===== src/rtl/row_normalize_datapath_if.sv =====
`default_nettype none
// ============================================================================
//  Module      : row_normalize_datapath_if
//  Description : Handshake and matrix-RAM bus between the solve controller /
//                matrix RAM and the row-normalisation datapath.
//                  go_fetch_denominator / go_input_divider : controller requests
//                  current_row / lead_col                  : row and pivot column
//                  denominator_fetched / division_done     : level acknowledges
//                  div_by_zero                             : zero pivot flag
//                  mem_addr / mem_rd_en / mem_rdata        : RAM read port
//                  mem_wr_en / mem_wdata                   : RAM write port
//                Modport slave  = datapath side.
//                Modport master = controller / RAM side.
//  Revision    : 1.0 - initial release
// ============================================================================
interface row_normalize_datapath_if #(
    parameter int DATA_W = 16,
    parameter int ROW_W  = 3,
    parameter int COL_W  = 3,
    parameter int ADDR_W = 6
) ();
    logic              go_fetch_denominator;
    logic              go_input_divider;
    logic [ROW_W-1:0]  current_row;
    logic [COL_W-1:0]  lead_col;
    logic              denominator_fetched;
    logic              division_done;
    logic              div_by_zero;
    logic [ADDR_W-1:0] mem_addr;
    logic              mem_rd_en;
    logic [DATA_W-1:0] mem_rdata;
    logic              mem_wr_en;
    logic [DATA_W-1:0] mem_wdata;

    modport slave (
        input  go_fetch_denominator,
        input  go_input_divider,
        input  current_row,
        input  lead_col,
        output denominator_fetched,
        output division_done,
        output div_by_zero,
        output mem_addr,
        output mem_rd_en,
        input  mem_rdata,
        output mem_wr_en,
        output mem_wdata
    );

    modport master (
        output go_fetch_denominator,
        output go_input_divider,
        output current_row,
        output lead_col,
        input  denominator_fetched,
        input  division_done,
        input  div_by_zero,
        input  mem_addr,
        input  mem_rd_en,
        output mem_rdata,
        input  mem_wr_en,
        input  mem_wdata
    );
endinterface
`default_nettype wire


===== src/rtl/row_normalize_datapath.sv =====
`default_nettype none
// ============================================================================
//  Module      : row_normalize_datapath
//  Description : Row normalisation for the linear-system solver. Fetches the
//                pivot entry of a row as the denominator, then divides every
//                entry from lead_col to the last column by it (signed fixed
//                point, truncating toward zero, saturating) and writes each
//                quotient back in place.
//  Ports       : clk            - system clock
//                program_reset  - asynchronous active-high reset
//                bus (slave)    - controller handshake + matrix RAM port
//  Revision    : 1.0 - initial release
// ============================================================================
module row_normalize_datapath #(
    parameter int DATA_W = 16,
    parameter int FRAC_W = 8,
    parameter int COLS   = 5,
    parameter int ROW_W  = 3,
    parameter int COL_W  = 3,
    parameter int ADDR_W = 6
) (
    input  logic                     clk,
    input  logic                     program_reset,
    row_normalize_datapath_if.slave  bus
);

    // Dividend width: |num| << FRAC_W. One quotient bit per cycle.
    localparam int QW      = DATA_W + FRAC_W;
    localparam int DIV_LEN = QW;
    localparam int CNT_W   = $clog2(DIV_LEN + 1);

    localparam logic [CNT_W-1:0]  C_CNT_LAST = CNT_W'(DIV_LEN - 1);
    localparam logic [COL_W-1:0]  C_COL_LAST = COL_W'(COLS - 1);
    localparam logic [COL_W:0]    C_COLS     = (COL_W + 1)'(COLS);
    localparam logic [QW-1:0]     C_POS_LIM  = QW'((64'd1 << (DATA_W - 1)) - 64'd1);
    localparam logic [QW-1:0]     C_NEG_LIM  = QW'(64'd1 << (DATA_W - 1));
    localparam logic [DATA_W-1:0] C_SAT_MAX  = {1'b0, {(DATA_W-1){1'b1}}};
    localparam logic [DATA_W-1:0] C_SAT_MIN  = {1'b1, {(DATA_W-1){1'b0}}};
    localparam logic [DATA_W-1:0] C_UNITY    = DATA_W'(64'd1 << FRAC_W);

    localparam logic [3:0] S_IDLE   = 4'd0;
    localparam logic [3:0] S_F_RD   = 4'd1;
    localparam logic [3:0] S_F_WAIT = 4'd2;
    localparam logic [3:0] S_F_HOLD = 4'd3;
    localparam logic [3:0] S_C_RD   = 4'd4;
    localparam logic [3:0] S_C_WAIT = 4'd5;
    localparam logic [3:0] S_C_DIV  = 4'd6;
    localparam logic [3:0] S_C_WR   = 4'd7;
    localparam logic [3:0] S_D_HOLD = 4'd8;

    logic [3:0]        state_q,  state_d;
    logic [COL_W-1:0]  col_q,    col_d;
    logic [DATA_W-1:0] denom_q,  denom_d;
    logic              dbz_q,    dbz_d;
    logic [QW-1:0]     dvd_q,    dvd_d;     // dividend shifts out, quotient shifts in
    logic [DATA_W-1:0] rem_q,    rem_d;
    logic [CNT_W-1:0]  cnt_q,    cnt_d;
    logic              neg_q,    neg_d;
    logic              piv_q,    piv_d;     // current column is the pivot column

    logic [ADDR_W-1:0] w_row_base;
    logic [ADDR_W-1:0] w_fetch_addr;
    logic [ADDR_W-1:0] w_col_addr;
    logic              w_col_oob;
    logic              w_skip_row;
    logic [DATA_W-1:0] w_den_mag;
    logic [DATA_W-1:0] w_num_mag;
    logic [DATA_W:0]   w_trial;
    logic [DATA_W:0]   w_den_ext;
    logic [DATA_W:0]   w_diff;
    logic              w_ge;
    logic [DATA_W-1:0] w_result;

    // ------------------------------------------------------------------
    // Address generation and column bounds
    // ------------------------------------------------------------------
    assign w_row_base   = ADDR_W'(bus.current_row) * ADDR_W'(COLS);
    assign w_fetch_addr = w_row_base + ADDR_W'(bus.lead_col);
    assign w_col_addr   = w_row_base + ADDR_W'(col_q);
    assign w_col_oob    = ({1'b0, col_q} >= C_COLS);
    // A zero pivot or an out-of-range lead column yields an empty row.
    assign w_skip_row   = dbz_q | w_col_oob;

    // ------------------------------------------------------------------
    // Restoring divider step on magnitudes
    // ------------------------------------------------------------------
    assign w_den_mag = denom_q[DATA_W-1] ? -denom_q : denom_q;
    assign w_num_mag = bus.mem_rdata[DATA_W-1] ? -bus.mem_rdata : bus.mem_rdata;
    assign w_trial   = {rem_q, dvd_q[QW-1]};
    assign w_den_ext = {1'b0, w_den_mag};
    assign w_ge      = (w_trial >= w_den_ext);
    assign w_diff    = w_trial - w_den_ext;

    // Sign restore and saturation of the finished quotient held in dvd_q.
    always_comb begin
        w_result = dvd_q[DATA_W-1:0];
        if (piv_q) begin
            w_result = C_UNITY;
        end else if (!neg_q) begin
            w_result = (dvd_q > C_POS_LIM) ? C_SAT_MAX : dvd_q[DATA_W-1:0];
        end else begin
            w_result = (dvd_q > C_NEG_LIM) ? C_SAT_MIN : -dvd_q[DATA_W-1:0];
        end
    end

    // ------------------------------------------------------------------
    // FSM: state register
    // ------------------------------------------------------------------
    always_ff @(posedge clk or posedge program_reset) begin
        if (program_reset) begin
            state_q <= S_IDLE;
        end else begin
            state_q <= state_d;
        end
    end

    // ------------------------------------------------------------------
    // FSM: next-state logic
    // ------------------------------------------------------------------
    always_comb begin
        state_d = state_q;
        case (state_q)
            S_IDLE: begin
                if (bus.go_fetch_denominator) begin
                    state_d = S_F_RD;
                end else if (bus.go_input_divider) begin
                    state_d = S_C_RD;
                end
            end
            S_F_RD:   state_d = S_F_WAIT;
            S_F_WAIT: state_d = S_F_HOLD;
            S_F_HOLD: begin
                if (!bus.go_fetch_denominator) begin
                    state_d = S_IDLE;
                end
            end
            S_C_RD:   state_d = w_skip_row ? S_D_HOLD : S_C_WAIT;
            S_C_WAIT: state_d = S_C_DIV;
            S_C_DIV: begin
                if (cnt_q == C_CNT_LAST) begin
                    state_d = S_C_WR;
                end
            end
            S_C_WR:   state_d = (col_q == C_COL_LAST) ? S_D_HOLD : S_C_RD;
            S_D_HOLD: begin
                if (!bus.go_input_divider) begin
                    state_d = S_IDLE;
                end
            end
            default:  state_d = S_IDLE;
        endcase
    end

    // ------------------------------------------------------------------
    // FSM: outputs
    // ------------------------------------------------------------------
    always_comb begin
        bus.denominator_fetched = 1'b0;
        bus.division_done       = 1'b0;
        bus.mem_addr            = '0;
        bus.mem_rd_en           = 1'b0;
        bus.mem_wr_en           = 1'b0;
        bus.mem_wdata           = '0;
        case (state_q)
            S_F_RD: begin
                bus.mem_rd_en = 1'b1;
                bus.mem_addr  = w_fetch_addr;
            end
            S_F_HOLD: bus.denominator_fetched = 1'b1;
            S_C_RD: begin
                if (!w_skip_row) begin
                    bus.mem_rd_en = 1'b1;
                    bus.mem_addr  = w_col_addr;
                end
            end
            S_C_WR: begin
                bus.mem_wr_en = 1'b1;
                bus.mem_addr  = w_col_addr;
                bus.mem_wdata = w_result;
            end
            S_D_HOLD: bus.division_done = 1'b1;
            default: ;
        endcase
    end

    assign bus.div_by_zero = dbz_q;

    // ------------------------------------------------------------------
    // Datapath next-state
    // ------------------------------------------------------------------
    always_comb begin
        col_d   = col_q;
        denom_d = denom_q;
        dbz_d   = dbz_q;
        dvd_d   = dvd_q;
        rem_d   = rem_q;
        cnt_d   = cnt_q;
        neg_d   = neg_q;
        piv_d   = piv_q;
        case (state_q)
            S_IDLE: begin
                if (!bus.go_fetch_denominator && bus.go_input_divider) begin
                    col_d = bus.lead_col;
                end
            end
            S_F_WAIT: begin
                denom_d = bus.mem_rdata;
                dbz_d   = (bus.mem_rdata == '0);
            end
            S_C_WAIT: begin
                dvd_d = {w_num_mag, {FRAC_W{1'b0}}};
                rem_d = '0;
                cnt_d = '0;
                neg_d = bus.mem_rdata[DATA_W-1] ^ denom_q[DATA_W-1];
                piv_d = (col_q == bus.lead_col);
            end
            S_C_DIV: begin
                rem_d = w_ge ? w_diff[DATA_W-1:0] : w_trial[DATA_W-1:0];
                dvd_d = {dvd_q[QW-2:0], w_ge};
                cnt_d = cnt_q + CNT_W'(1);
            end
            S_C_WR: begin
                if (col_q != C_COL_LAST) begin
                    col_d = col_q + COL_W'(1);
                end
            end
            default: ;
        endcase
    end

    always_ff @(posedge clk or posedge program_reset) begin
        if (program_reset) begin
            col_q   <= '0;
            denom_q <= '0;
            dbz_q   <= 1'b0;
            dvd_q   <= '0;
            rem_q   <= '0;
            cnt_q   <= '0;
            neg_q   <= 1'b0;
            piv_q   <= 1'b0;
        end else begin
            col_q   <= col_d;
            denom_q <= denom_d;
            dbz_q   <= dbz_d;
            dvd_q   <= dvd_d;
            rem_q   <= rem_d;
            cnt_q   <= cnt_d;
            neg_q   <= neg_d;
            piv_q   <= piv_d;
        end
    end

endmodule
`default_nettype wire

===== src/flat_wrapper.sv =====
// flat-port wrapper written by rule: the top's interface ports become plain ports
module row_normalize_datapath_flat 
#(
    parameter int DATA_W = 16,
    parameter int FRAC_W = 8,
    parameter int COLS   = 5,
    parameter int ROW_W  = 3,
    parameter int COL_W  = 3,
    parameter int ADDR_W = 6
)
  (clk, program_reset, bus_go_fetch_denominator, bus_go_input_divider, bus_current_row, bus_lead_col, bus_denominator_fetched, bus_division_done, bus_div_by_zero, bus_mem_addr, bus_mem_rd_en, bus_mem_rdata, bus_mem_wr_en, bus_mem_wdata);
  row_normalize_datapath_if #(.DATA_W(DATA_W), .ROW_W(ROW_W), .COL_W(COL_W), .ADDR_W(ADDR_W)) bus_i ();
  input  logic clk;
  input  logic program_reset;
  input wire logic [$bits(bus_i.go_fetch_denominator)-1:0] bus_go_fetch_denominator;
  input wire logic [$bits(bus_i.go_input_divider)-1:0] bus_go_input_divider;
  input wire logic [$bits(bus_i.current_row)-1:0] bus_current_row;
  input wire logic [$bits(bus_i.lead_col)-1:0] bus_lead_col;
  output wire logic [$bits(bus_i.denominator_fetched)-1:0] bus_denominator_fetched;
  output wire logic [$bits(bus_i.division_done)-1:0] bus_division_done;
  output wire logic [$bits(bus_i.div_by_zero)-1:0] bus_div_by_zero;
  output wire logic [$bits(bus_i.mem_addr)-1:0] bus_mem_addr;
  output wire logic [$bits(bus_i.mem_rd_en)-1:0] bus_mem_rd_en;
  input wire logic [$bits(bus_i.mem_rdata)-1:0] bus_mem_rdata;
  output wire logic [$bits(bus_i.mem_wr_en)-1:0] bus_mem_wr_en;
  output wire logic [$bits(bus_i.mem_wdata)-1:0] bus_mem_wdata;
  assign bus_i.go_fetch_denominator = bus_go_fetch_denominator;
  assign bus_i.go_input_divider = bus_go_input_divider;
  assign bus_i.current_row = bus_current_row;
  assign bus_i.lead_col = bus_lead_col;
  assign bus_denominator_fetched = bus_i.denominator_fetched;
  assign bus_division_done = bus_i.division_done;
  assign bus_div_by_zero = bus_i.div_by_zero;
  assign bus_mem_addr = bus_i.mem_addr;
  assign bus_mem_rd_en = bus_i.mem_rd_en;
  assign bus_i.mem_rdata = bus_mem_rdata;
  assign bus_mem_wr_en = bus_i.mem_wr_en;
  assign bus_mem_wdata = bus_i.mem_wdata;
  row_normalize_datapath #(.DATA_W(DATA_W), .FRAC_W(FRAC_W), .COLS(COLS), .ROW_W(ROW_W), .COL_W(COL_W), .ADDR_W(ADDR_W)) u_core (.clk(clk), .program_reset(program_reset), .bus(bus_i));
endmodule

===== config.mk =====
export PLATFORM = asap7
export DESIGN_NAME = row_normalize_datapath_flat
export DESIGN_NICKNAME = d
export VERILOG_FILES = /design/src/rtl/row_normalize_datapath_if.sv /design/src/rtl/row_normalize_datapath.sv /design/src/flat_wrapper.sv
export SDC_FILE = /design/constraint.sdc
export NUM_CORES = 1
export LEC_CHECK = 0
export ABC_AREA = 0
export BUFFER_PORTS_ARGS = -buffer_cell BUFx2_ASAP7_75t_R
export CAP_MARGIN = 20
export CELL_PAD_IN_SITES_DETAIL_PLACEMENT = 2
export CELL_PAD_IN_SITES_GLOBAL_PLACEMENT = 2
export CORE_ASPECT_RATIO = 0.9
export CORE_UTILIZATION = 40
export CORNER = TC
export CTS_BUF_LIST = BUFx4_ASAP7_75t_R BUFx8_ASAP7_75t_R BUFx16f_ASAP7_75t_R
export DETAILED_ROUTE_END_ITERATION = 10
export PLACE_DENSITY = 0.93
export SKIP_CTS_REPAIR_TIMING = 1
export SLEW_MARGIN = 40
export SYNTH_ARGS = -nofsm -noshare
export SYNTH_HDL_FRONTEND = slang
export SYNTH_SLANG_ARGS = --single-unit

===== constraint.sdc =====
# times in ps, capacitances in fF
create_clock -name clk -period 810 [get_ports clk]
set_input_delay 162 -clock clk [delete_from_list [all_inputs] [get_ports clk]]
set_output_delay 162 -clock clk [all_outputs]
set_load 3 [all_outputs]

==> results of run 1 <==
==> where the power goes <==
part	switching, mW	total [mW]	internal, mW
Sequential	0.0700	0.218	0.148
Clock	0.0372	0.0651	0.0278
Combinational	0.300	0.607	0.308
Total	0.407	0.891	0.484
==> cells by family (layout without fill, tap and decap cells) <==
logic type,Yosys count,in the layout
AOI/OAI and AO/OA,220,220
xor gates and xnor gates,59,59
DFF,71,71
other,1,71
and+or+nand+nor,188,188
adders and majority gates,19,19
buffers and inverters,97,126
==> layout by cell type, fill, tap and decap left out, types with 5 or more instances in the layout <==
master	Yosys	layout
AND2x2	33	33
AND3x1	18	18
AND4x1	11	11
AO21x1	53	53
AO221x1	5	5
AO22x1	5	5
AO31x2	5	5
AO32x1	13	13
AOI211x1	5	5
AOI21x1	5	5
BUFx2	35	52
BUFx4	0	11
DFFASRHQNx1	71	71
FAx1	6	6
INVx1	51	50
MAJx2	13	13
NAND2x1	46	46
NOR2x1	14	14
OA211x2	11	11
OA21x2	63	63
OAI21x1	27	27
OAI22x1	23	23
OR2x2	26	26
OR3x1	23	23
OR4x1	7	7
TIEHIx1	1	71
XNOR2x2	38	38
XOR2x2	20	20
==> path summary, 6_finish.rpt <==
check	slack, ps	endpoint	cells after the start
worst min register to register	60	u_core.piv_q	1
worst min-delay path	60	u_core.piv_q	1
min in group asynchronous	121	u_core.dvd_q[20]	3
worst max-delay path	61	bus_mem_wdata[4]	11
max in group asynchronous	623	u_core.cnt_q[3]	4
worst max register to register	234	u_core.rem_q[6]	14
==> worst max-delay path, delay by kind of cell, from the launching register on <==
kind                   cells  cell delay [ps]
AO/OA/AOI/OAI              4              111
buffers and inverters      1               23
flip-flops                 1               89
AND/OR/NAND/NOR            6              294
==> layout make-up <==
type / instances / area, µm² / area share [%]
clock buffers: 11 / 1.20 / 1.23
clock inverters: 4 / 0.262 / 0.271
inverters: 51 / 2.25 / 2.32
multi-input cells: 486 / 55.2 / 56.9
flip-flops and latches: 71 / 26.9 / 27.8
well taps: 102 / 2.97 / 3.07
tie cells: 71 / 3.11 / 3.21
repair buffers: 60 / 5.03 / 5.19
==> registers in the layout, summed over array words and instances, names as in the netlist <==
| signal | cells |
|---|---|
| u_core.dvd_q | 24 |
| u_core.denom_q | 16 |
| u_core.rem_q | 16 |
| u_core.cnt_q | 5 |
| u_core.state_q | 4 |
| u_core.col_q | 3 |
| u_core.bus.div_by_zero | 1 |
| u_core.neg_q | 1 |
| u_core.piv_q | 1 |
==> metal layers <==
layer	vias up	wire, µm
M1	2402	-
M2	3787	772
M3	314	1090
M4	46	155
M5	2	42
M6	2	0
M7	-	1
==> flow_summary.yaml, run 1 <==
job:
  timing.max_cap.violations: 0
timing:
  setup_slack_ps: 61.3
  layout_min_cycle_time_ps: 749
  timing_worst_slew_pin_value_ps: 170
  timing.max_slew.rel_slack_pct: 46.9
  max_clock_freq_mhz: 1340
  period_share_pct: 92.4
  setup_violations: 0
  fin_worst_hold_slack_ps: 60.5
  final.setup_skew_ps: 4.19
  final_hold_viol_count: 0
  finalSetupTns_ps: 0
  finalMaxSlewViolations: 0
  setup_repair_after_global_routing_missed_its_margin: "no"
synthesis:
  synth_adder_area_share_pct: 3.33
  synthTopCellsByArea: "DFFASRHQNx1, OA21x2, XNOR2x2"
  synthSimpleGateAreaFrac_pct: 19.8
  synthCells: 655
  synth_top_cell_area_share_pct: 30.6
  netlist.top_cell.by_area: "DFFASRHQNx1"
  ys_warn_count: 1
  synth-seq-area-share_pct: 30.6
  asyncSetResetFlopFracSynth_pct: 100
  netlist-cell-type-count: 40
  combinational_family_with_the_most_area_after_synthesis: "compound AO/OA/AOI/OAI gates"
  synthesis.area_per_instance_um2: 0.134
  synth_compound_area_share_pct: 28.7
  synth.ff_latch_count: 71
  synth_xor_area_share_pct: 10.8
  synth.top_cells.by_count: "DFFASRHQNx1, OA21x2, AO21x1"
  synth-main-ff-cell: "DFFASRHQNx1"
  syn_area_um2: 88.1
  synth.most_common_cell: "DFFASRHQNx1"
finish:
  fin_util_pct: 45.1
  filler_cell_count: 1353
  fin_area_um2: 96.9
  area_growth_pct: 9.98
  share_of_cells_above_drive_strength_1_pct: 38.5
  post_layout_nonfiller_instances: 856
  net_count_of_the_finished_layout: 782
  n_antenna_cell: 0
run_status:
  status: "finished, final reports clean"
clocking:
  cts_max_level: 3
  clock_sink_count: 71
  clock_path_buffers: 2
  tritoncts: "built"
  clock_tree.root_cell: "BUFx4"
  cts-buffers-inserted: 9
  cts.reportedPaths.clkPinSlew_ps: 23
  clock_latency_ps: 65
die:
  initial_utilization_pct: 41.0
  floorplan.die.height_um: 16.1
  fp-row-count: 51
  die_area_um2: 284
  dieWidth_um: 17.6
  boundaryPins: 53
  floorplan.core_area_um2: 215
detailed_routing:
  final_antenna_net_count: 0
  drt-vias-per-instance: 7.66
  totalWireLength_mm: 2.06
  detailedRoute.firstIterationViolations: 225
  routed_len_inst_um: 2.41
  dr_total_vias: 6553
  drcViolationCount: 0
  drt_pre_antenna_iters: 4
power_and_ir_drop:
  worst_ir_drop_vdd_v: 0.00277
  p_total_mw: 0.891
  cellLeakagePower_nw: 71.3
  power_density_mw_per_mm2: 9190
worst_setup_path:
  start_point_of_the_critical_path: "u_core.dvd_q[0]"
  worst_path_largest_cell_delay_ps: 89
  worstSetupStartpointType: "register"
  worst_r2r_startpoint: "u_core.denom_q[15]"
  path_max_fanout: 11
  timing.critical_path.required_ps: 648
  cp_data_arrival_time_ps: 587
  setup.worst_path.class: "register to output port"
  crit_path_end_kind: "output port"
  timing.critical_path.slowest_stage_cell: "DFFASRHQNx1"
  path_cells: "AND3x1 -> AND5x1 -> AND5x1 -> AND3x1 -> AND3x1 -> OA21x2 -> NAND2x1 -> OAI21x1 -> OA21x2 -> OA21x2 -> BUFx2"
global_route:
  grt_start_max_net_pins: 72
  use_m3_pct: 19.4
  grt_first_pass_wirelength_mm: 3.31
  grt.m4_usage_pct: 2.16
  most_used_routing_layer: "M2"
  globalRouteTotalUtil_pct: 8.98
  via_count_of_the_first_global_routing_pass: 6508
  use_m2_pct: 20.3
  grt.overflow.total: 0
placed_design:
  place.detailed.hpwl_mm: 1.53
  port-buffer-count: 52
  routabilityCongestion: 0.561
  place_inst: 837
  place_area_um2: 94.6
  setup_slack_at_placement_ps: 136
worst_hold_path:
  hold_path_class: "register to register"
  hp-start: "u_core.piv_q"
Power figures use the tool's default switching activity.
==> inputs of run 2 (changes only) <==
--- a/config.mk
+++ b/config.mk
@@ -7,13 +7,12 @@
 export LEC_CHECK = 0
 export ABC_AREA = 0
 export BUFFER_PORTS_ARGS = -buffer_cell BUFx2_ASAP7_75t_R
-export CAP_MARGIN = 20
+export CAP_MARGIN = 30
 export CELL_PAD_IN_SITES_DETAIL_PLACEMENT = 2
 export CELL_PAD_IN_SITES_GLOBAL_PLACEMENT = 2
 export CORE_ASPECT_RATIO = 0.9
 export CORE_UTILIZATION = 40
 export CORNER = TC
-export CTS_BUF_LIST = BUFx4_ASAP7_75t_R BUFx8_ASAP7_75t_R BUFx16f_ASAP7_75t_R
 export DETAILED_ROUTE_END_ITERATION = 10
 export PLACE_DENSITY = 0.93
 export SKIP_CTS_REPAIR_TIMING = 1
==> run 2 against run 1 <==
Routed wire length up 4.0%. Clock power increased by 14%. Via count is 0.17% higher. Total power grew 1.8%. Global-route usage up 0.28 points. Critical path depth unchanged. Worst setup slack worse by 0.17 ps. Critical path type unchanged. Critical endpoint unchanged. Largest cell class unchanged.
==> flow_summary.yaml, run 2 (synthesis results as in run 1) <==
run_status:
  status: "finished, final reports clean"
timing:
  period_share_pct: 92.5
  setup_slack_ps: 61.1
  final_hold_viol_count: 0
  layout_min_cycle_time_ps: 749
  max_clock_freq_mhz: 1340
  finalMaxSlewViolations: 0
  setup_violations: 0
  timing_worst_slew_pin_value_ps: 172
  setup_repair_after_global_routing_missed_its_margin: "no"
  finalSetupTns_ps: 0
  final.setup_skew_ps: 4.69
  fin_worst_hold_slack_ps: 60.3
  timing.max_slew.rel_slack_pct: 46.2
die:
  boundaryPins: 53
  initial_utilization_pct: 41.0
  floorplan.die.height_um: 16.1
  die_area_um2: 284
  dieWidth_um: 17.6
  fp-row-count: 51
  floorplan.core_area_um2: 215
power_and_ir_drop:
  cellLeakagePower_nw: 71.8
  power_density_mw_per_mm2: 9340
  worst_ir_drop_vdd_v: 0.00284
detailed_routing:
  final_antenna_net_count: 0
  dr_total_vias: 6564
  drcViolationCount: 0
  drt-vias-per-instance: 7.67
  routed_len_inst_um: 2.50
  totalWireLength_mm: 2.14
  drt_pre_antenna_iters: 4
  detailedRoute.firstIterationViolations: 163
global_route:
  via_count_of_the_first_global_routing_pass: 6569
  globalRouteTotalUtil_pct: 9.26
  grt.overflow.total: 0
  grt_first_pass_wirelength_mm: 3.40
  grt_start_max_net_pins: 72
worst_setup_path:
  path_max_fanout: 11
  crit_path_end_kind: "output port"
  rr_worst_depth: 14
  cp_data_arrival_time_ps: 587
  worstSetupStartpointType: "register"
  setup.worst_path.class: "register to output port"
  timing.critical_path.required_ps: 648
finish:
  largest_reg_flops: 24
  fin_util_pct: 45.2
  share_of_cells_above_drive_strength_1_pct: 38.5
  n_antenna_cell: 0
  net_count_of_the_finished_layout: 782
  filler_cell_count: 1343
  top_flop_regs: "u_core.dvd_q (24), u_core.denom_q (16), u_core.rem_q (16)"
  top_register: "u_core.dvd_q"
  post_layout_nonfiller_instances: 856
  most_frequent_cells_in_the_layout: "DFFASRHQNx1, TIEHIx1, OA21x2"
  area_growth_pct: 10.3
clocking:
  clock_path_buffers: 2
  clock_latency_ps: 65
  cts_max_level: 3
  cts-buffers-inserted: 9
  clock_tree.root_cell: "BUFx4"
  cts.reportedPaths.clkPinSlew_ps: 23
  tritoncts: "built"
  clock_sink_count: 71
placed_design:
  port-buffer-count: 52
  setup_slack_at_placement_ps: 136
  place.detailed.hpwl_mm: 1.53
  place_inst: 837
  routabilityCongestion: 0.561
worst_hold_path:
  hold_path_class: "register to register"
  timing.hold.worst_path_depth: 1
job:
  timing.max_cap.violations: 0
-- run 2: cell count changes in the layout (fill, tap and decap cells not counted) --
| cell | change |
|---|---|
| BUFx6f | +1 |
| BUFx16f | -1 |
| BUFx2 | +1 |
| INVx2 | -2 |
| BUFx4 | -1 |
| BUFx3 | -1 |
| BUFx12f | +1 |
| BUFx10 | +2 |
-- run 2: through the flow --
stage / area, µm² / power [mW]
6_report: 97.1 / 0.907
5_1_grt: 97.1 / 0.940
4_1_cts: 96.3 / 0.903
3_5_place_dp: 94.6 / 0.823
3_3_place_gp: 94.5 / 0.806
2_1_floorplan: 91.2 / 0.774
-- run 2: path summary, 6_finish.rpt --
path                                          from                  to  slack (ps)
worst max-delay path               u_core.dvd_q[0]    bus_mem_wdata[4]          61
worst min-delay path                  u_core.piv_q        u_core.piv_q          60
worst max register to register  u_core.denom_q[15]     u_core.rem_q[6]         232
worst min register to register        u_core.piv_q        u_core.piv_q          60
max in group asynchronous            program_reset     u_core.rem_q[5]         575
min in group asynchronous            program_reset  u_core.denom_q[12]         129
-- run 2: worst max-delay path, stage by stage (launching register included) --
cell and delay [ps]:
DFFASRHQNx1 89, AND3x1 54, AND5x1 60, AND5x1 56, AND3x1 44, AND3x1 29
OA21x2 39, NAND2x1 53, OAI21x1 26, OA21x2 25, OA21x2 20, BUFx2 23
-- run 2: cell type report --
cell class | count | area [µm²] | area share, %
clock inverters | 2 | 0.146 | 0.150
well taps | 102 | 2.97 | 3.06
multi-input cells | 486 | 55.2 | 56.8
flip-flops and latches | 71 | 26.9 | 27.7
clock buffers | 13 | 1.57 | 1.62
inverters | 51 | 2.25 | 2.31
tie cells | 71 | 3.11 | 3.20
repair buffers | 60 | 5.03 | 5.18
-- run 2: power by group --
group / internal, mW / switching (mW)
clock network: 0.0365 / 0.0375
registers: 0.148 / 0.0706
logic: 0.308 / 0.306
total: 0.493 / 0.414
-- run 2: routing by layer --
metal  share of wire [%]  global-route usage (%)  routed length, µm  vias up
M7                     0                       0                  0        -
M6                     0                       0                  0        0
M5                   2.8                    2.01                 59        0
M4                   7.4                    2.23                159       57
M3                    54                    20.0               1150      341
M2                    36                    20.5                777     3764
M1                     -                       -                  -     2402
==> inputs of run 3 (changes only) <==
--- a/config.mk
+++ b/config.mk
@@ -11,10 +11,11 @@
 export CELL_PAD_IN_SITES_DETAIL_PLACEMENT = 2
 export CELL_PAD_IN_SITES_GLOBAL_PLACEMENT = 2
 export CORE_ASPECT_RATIO = 0.9
-export CORE_UTILIZATION = 40
+export CORE_UTILIZATION = 44
 export CORNER = TC
+export CTS_CLUSTER_SIZE = 25
 export DETAILED_ROUTE_END_ITERATION = 10
-export PLACE_DENSITY = 0.93
+export PLACE_DENSITY = 0.95
 export SKIP_CTS_REPAIR_TIMING = 1
 export SLEW_MARGIN = 40
 export SYNTH_ARGS = -nofsm -noshare
==> run 3 against run 2 <==
First-iteration DRC count down 17%. Critical path depth stayed put. Clock power rose by 9.5%. Worst setup slack worse by 6.5 ps. Combinational power shrank 0.7%. Largest power group unchanged. Die area decreased by 8.0%. Final cell count fell by 0.35%. Clock skew decreased by 0.70 ps. Register-to-register slack better by 4 ps. Core utilization grew 4.3 points.
==> flow_summary.yaml, run 3 (synthesis results as in run 1) <==
finish:
  filler_cell_count: 1272
  n_antenna_cell: 0
  multiInputGateArea_um2: 55.2
  most_frequent_cells_in_the_layout: "DFFASRHQNx1, TIEHIx1, OA21x2"
  seq_area_um2: 26.9
  top_register: "u_core.dvd_q"
  net_count_of_the_finished_layout: 782
  top_flop_regs: "u_core.dvd_q (24), u_core.denom_q (16), u_core.rem_q (16)"
  share_of_cells_above_drive_strength_1_pct: 38.5
  area_growth_pct: 10.5
  largest_reg_flops: 24
timing:
  period_share_pct: 93.3
  fin_worst_hold_slack_ps: 59.4
  final_hold_viol_count: 0
  max_clock_freq_mhz: 1320
  timing_worst_slew_pin_value_ps: 168
  timing.max_slew.rel_slack_pct: 47.6
  final.setup_skew_ps: 3.99
  finalMaxSlewViolations: 0
  layout_min_cycle_time_ps: 755
  setup_repair_after_global_routing_missed_its_margin: "no"
  setup_violations: 0
  finalSetupTns_ps: 0
die:
  dieWidth_um: 16.9
  floorplan.core_area_um2: 196
  boundaryPins: 53
  floorplan.die.height_um: 15.4
  initial_utilization_pct: 44.8
  die_area_um2: 261
  fp-row-count: 49
worst_setup_path:
  path_cells: "AND3x1 -> AND5x1 -> AND5x1 -> AND3x1 -> AND3x1 -> OA21x2 -> NAND2x1 -> OAI21x1 -> OA21x2 -> OA21x2 -> BUFx2"
  setup.worst_path.class: "register to output port"
  worstSetupStartpointType: "register"
  path_max_fanout: 11
  cp_data_arrival_time_ps: 593
  timing.critical_path.required_ps: 648
  rr_worst_depth: 14
  timing.critical_path.slowest_stage_cell: "DFFASRHQNx1"
  worst_path_largest_cell_delay_ps: 89
  crit_path_end_kind: "output port"
power_and_ir_drop:
  p_sw_share_pct: 45.3
  netSwitchingPower_mw: 0.411
  power_density_mw_per_mm2: 9340
  cellLeakagePower_nw: 72.3
  part_of_the_total_power_dissipated_in_combinational_logic_pct: 67.1
  p_seq_share_pct: 23.9
  power.clock.fraction_pct: 8.9
  internal_power_mw: 0.497
  worst_ir_drop_vdd_v: 0.00255
placed_design:
  routabilityCongestion: 0.563
  port-buffer-count: 52
  place.detailed.hpwl_mm: 1.50
detailed_routing:
  routed.top_layer: "M5"
  m4RoutedLength_um: 129
  drt-vias-per-instance: 7.68
  final_antenna_net_count: 0
  drcViolationCount: 0
  dr_total_vias: 6548
  routed_len_inst_um: 2.42
  totalWireLength_mm: 2.06
  route.m3.wl_mm: 1.09
  m2Wirelength_um: 808
  detailedRoute.firstIterationViolations: 135
  drt_pre_antenna_iters: 4
job:
  timing.max_cap.violations: 0
worst_hold_path:
  timing.hold.worst_path_depth: 1
  hold_path_class: "register to register"
run_status:
  status: "finished, final reports clean"
global_route:
  grt_start_max_net_pins: 72
  grt.overflow.total: 0
  grt_first_pass_wirelength_mm: 3.26
  globalRouteTotalUtil_pct: 9.60
  via_count_of_the_first_global_routing_pass: 6279
clocking:
  clock_latency_ps: 65
  cts-buffers-inserted: 9
  cts.reportedPaths.clkPinSlew_ps: 24
  tritoncts: "built"
  cts_max_level: 3
  clock_sink_count: 71
  clock_tree.root_cell: "BUFx4"
  clock_path_buffers: 2
## run 3: per-stage QoR
| stage | power (mW) | utilization [%] | cells | area [µm²] | setup WS, ps |
|---|---|---|---|---|---|
| floorplan | 0.774 | - | 725 | 91.2 | 224 |
| global placement | 0.806 | 48.1 | 833 | 94.4 | 150 |
| detailed placement | 0.823 | 48.1 | 833 | 94.4 | 133 |
| CTS | 0.906 | 49.1 | 849 | 96.4 | 58.9 |
| global route | 0.944 | 49.5 | 853 | 97.3 | 38.2 |
| finish | 0.909 | 49.5 | 853 | 97.3 | 54.7 |
## run 3: routing by layer
layer	vias up	GRT usage, %
M2	3814	21.9
M6	0	0
M1	2403	-
M3	291	20.6
M5	0	1.86
M4	40	1.95
M7	-	0
## run 3: power groups by stage
stage	logic, mW	registers (mW)	clock network [mW]
after floorplan	0.584	0.190	0
after global placement	0.588	0.218	0
after detailed placement	0.603	0.220	0
after CTS	0.607	0.217	0.0822
after global routing	0.636	0.222	0.0853
final	0.610	0.218	0.0810
## run 3: worst max-delay path: cells and delay by family (launching register included)
kind,cells,cell delay [ps]
compound gates,4,113
simple gates,6,298
buf+inv,1,23
flops,1,89
## run 3: final cells by class
class | count | share of cell area [%]
well taps | 98 | 2.94
clock inverters | 3 | 0.255
tie cells | 71 | 3.19
repair buffers | 60 | 5.23
inverters | 51 | 2.31
multi-input cells | 486 | 56.7
clock buffers | 13 | 1.75
flip-flops and latches | 71 | 27.7
## run 3: path summary, 6_finish.rpt
kind / startpoint / to / slack [ps]
worst max register to register: u_core.denom_q[15] / u_core.rem_q[4] / 236
min in group asynchronous: program_reset / u_core.denom_q[13] / 121
worst min register to register: u_core.piv_q / u_core.piv_q / 59
worst min-delay path: u_core.piv_q / u_core.piv_q / 59
worst max-delay path: u_core.dvd_q[0] / bus_mem_wdata[5] / 55
max in group asynchronous: program_reset / u_core.rem_q[6] / 594
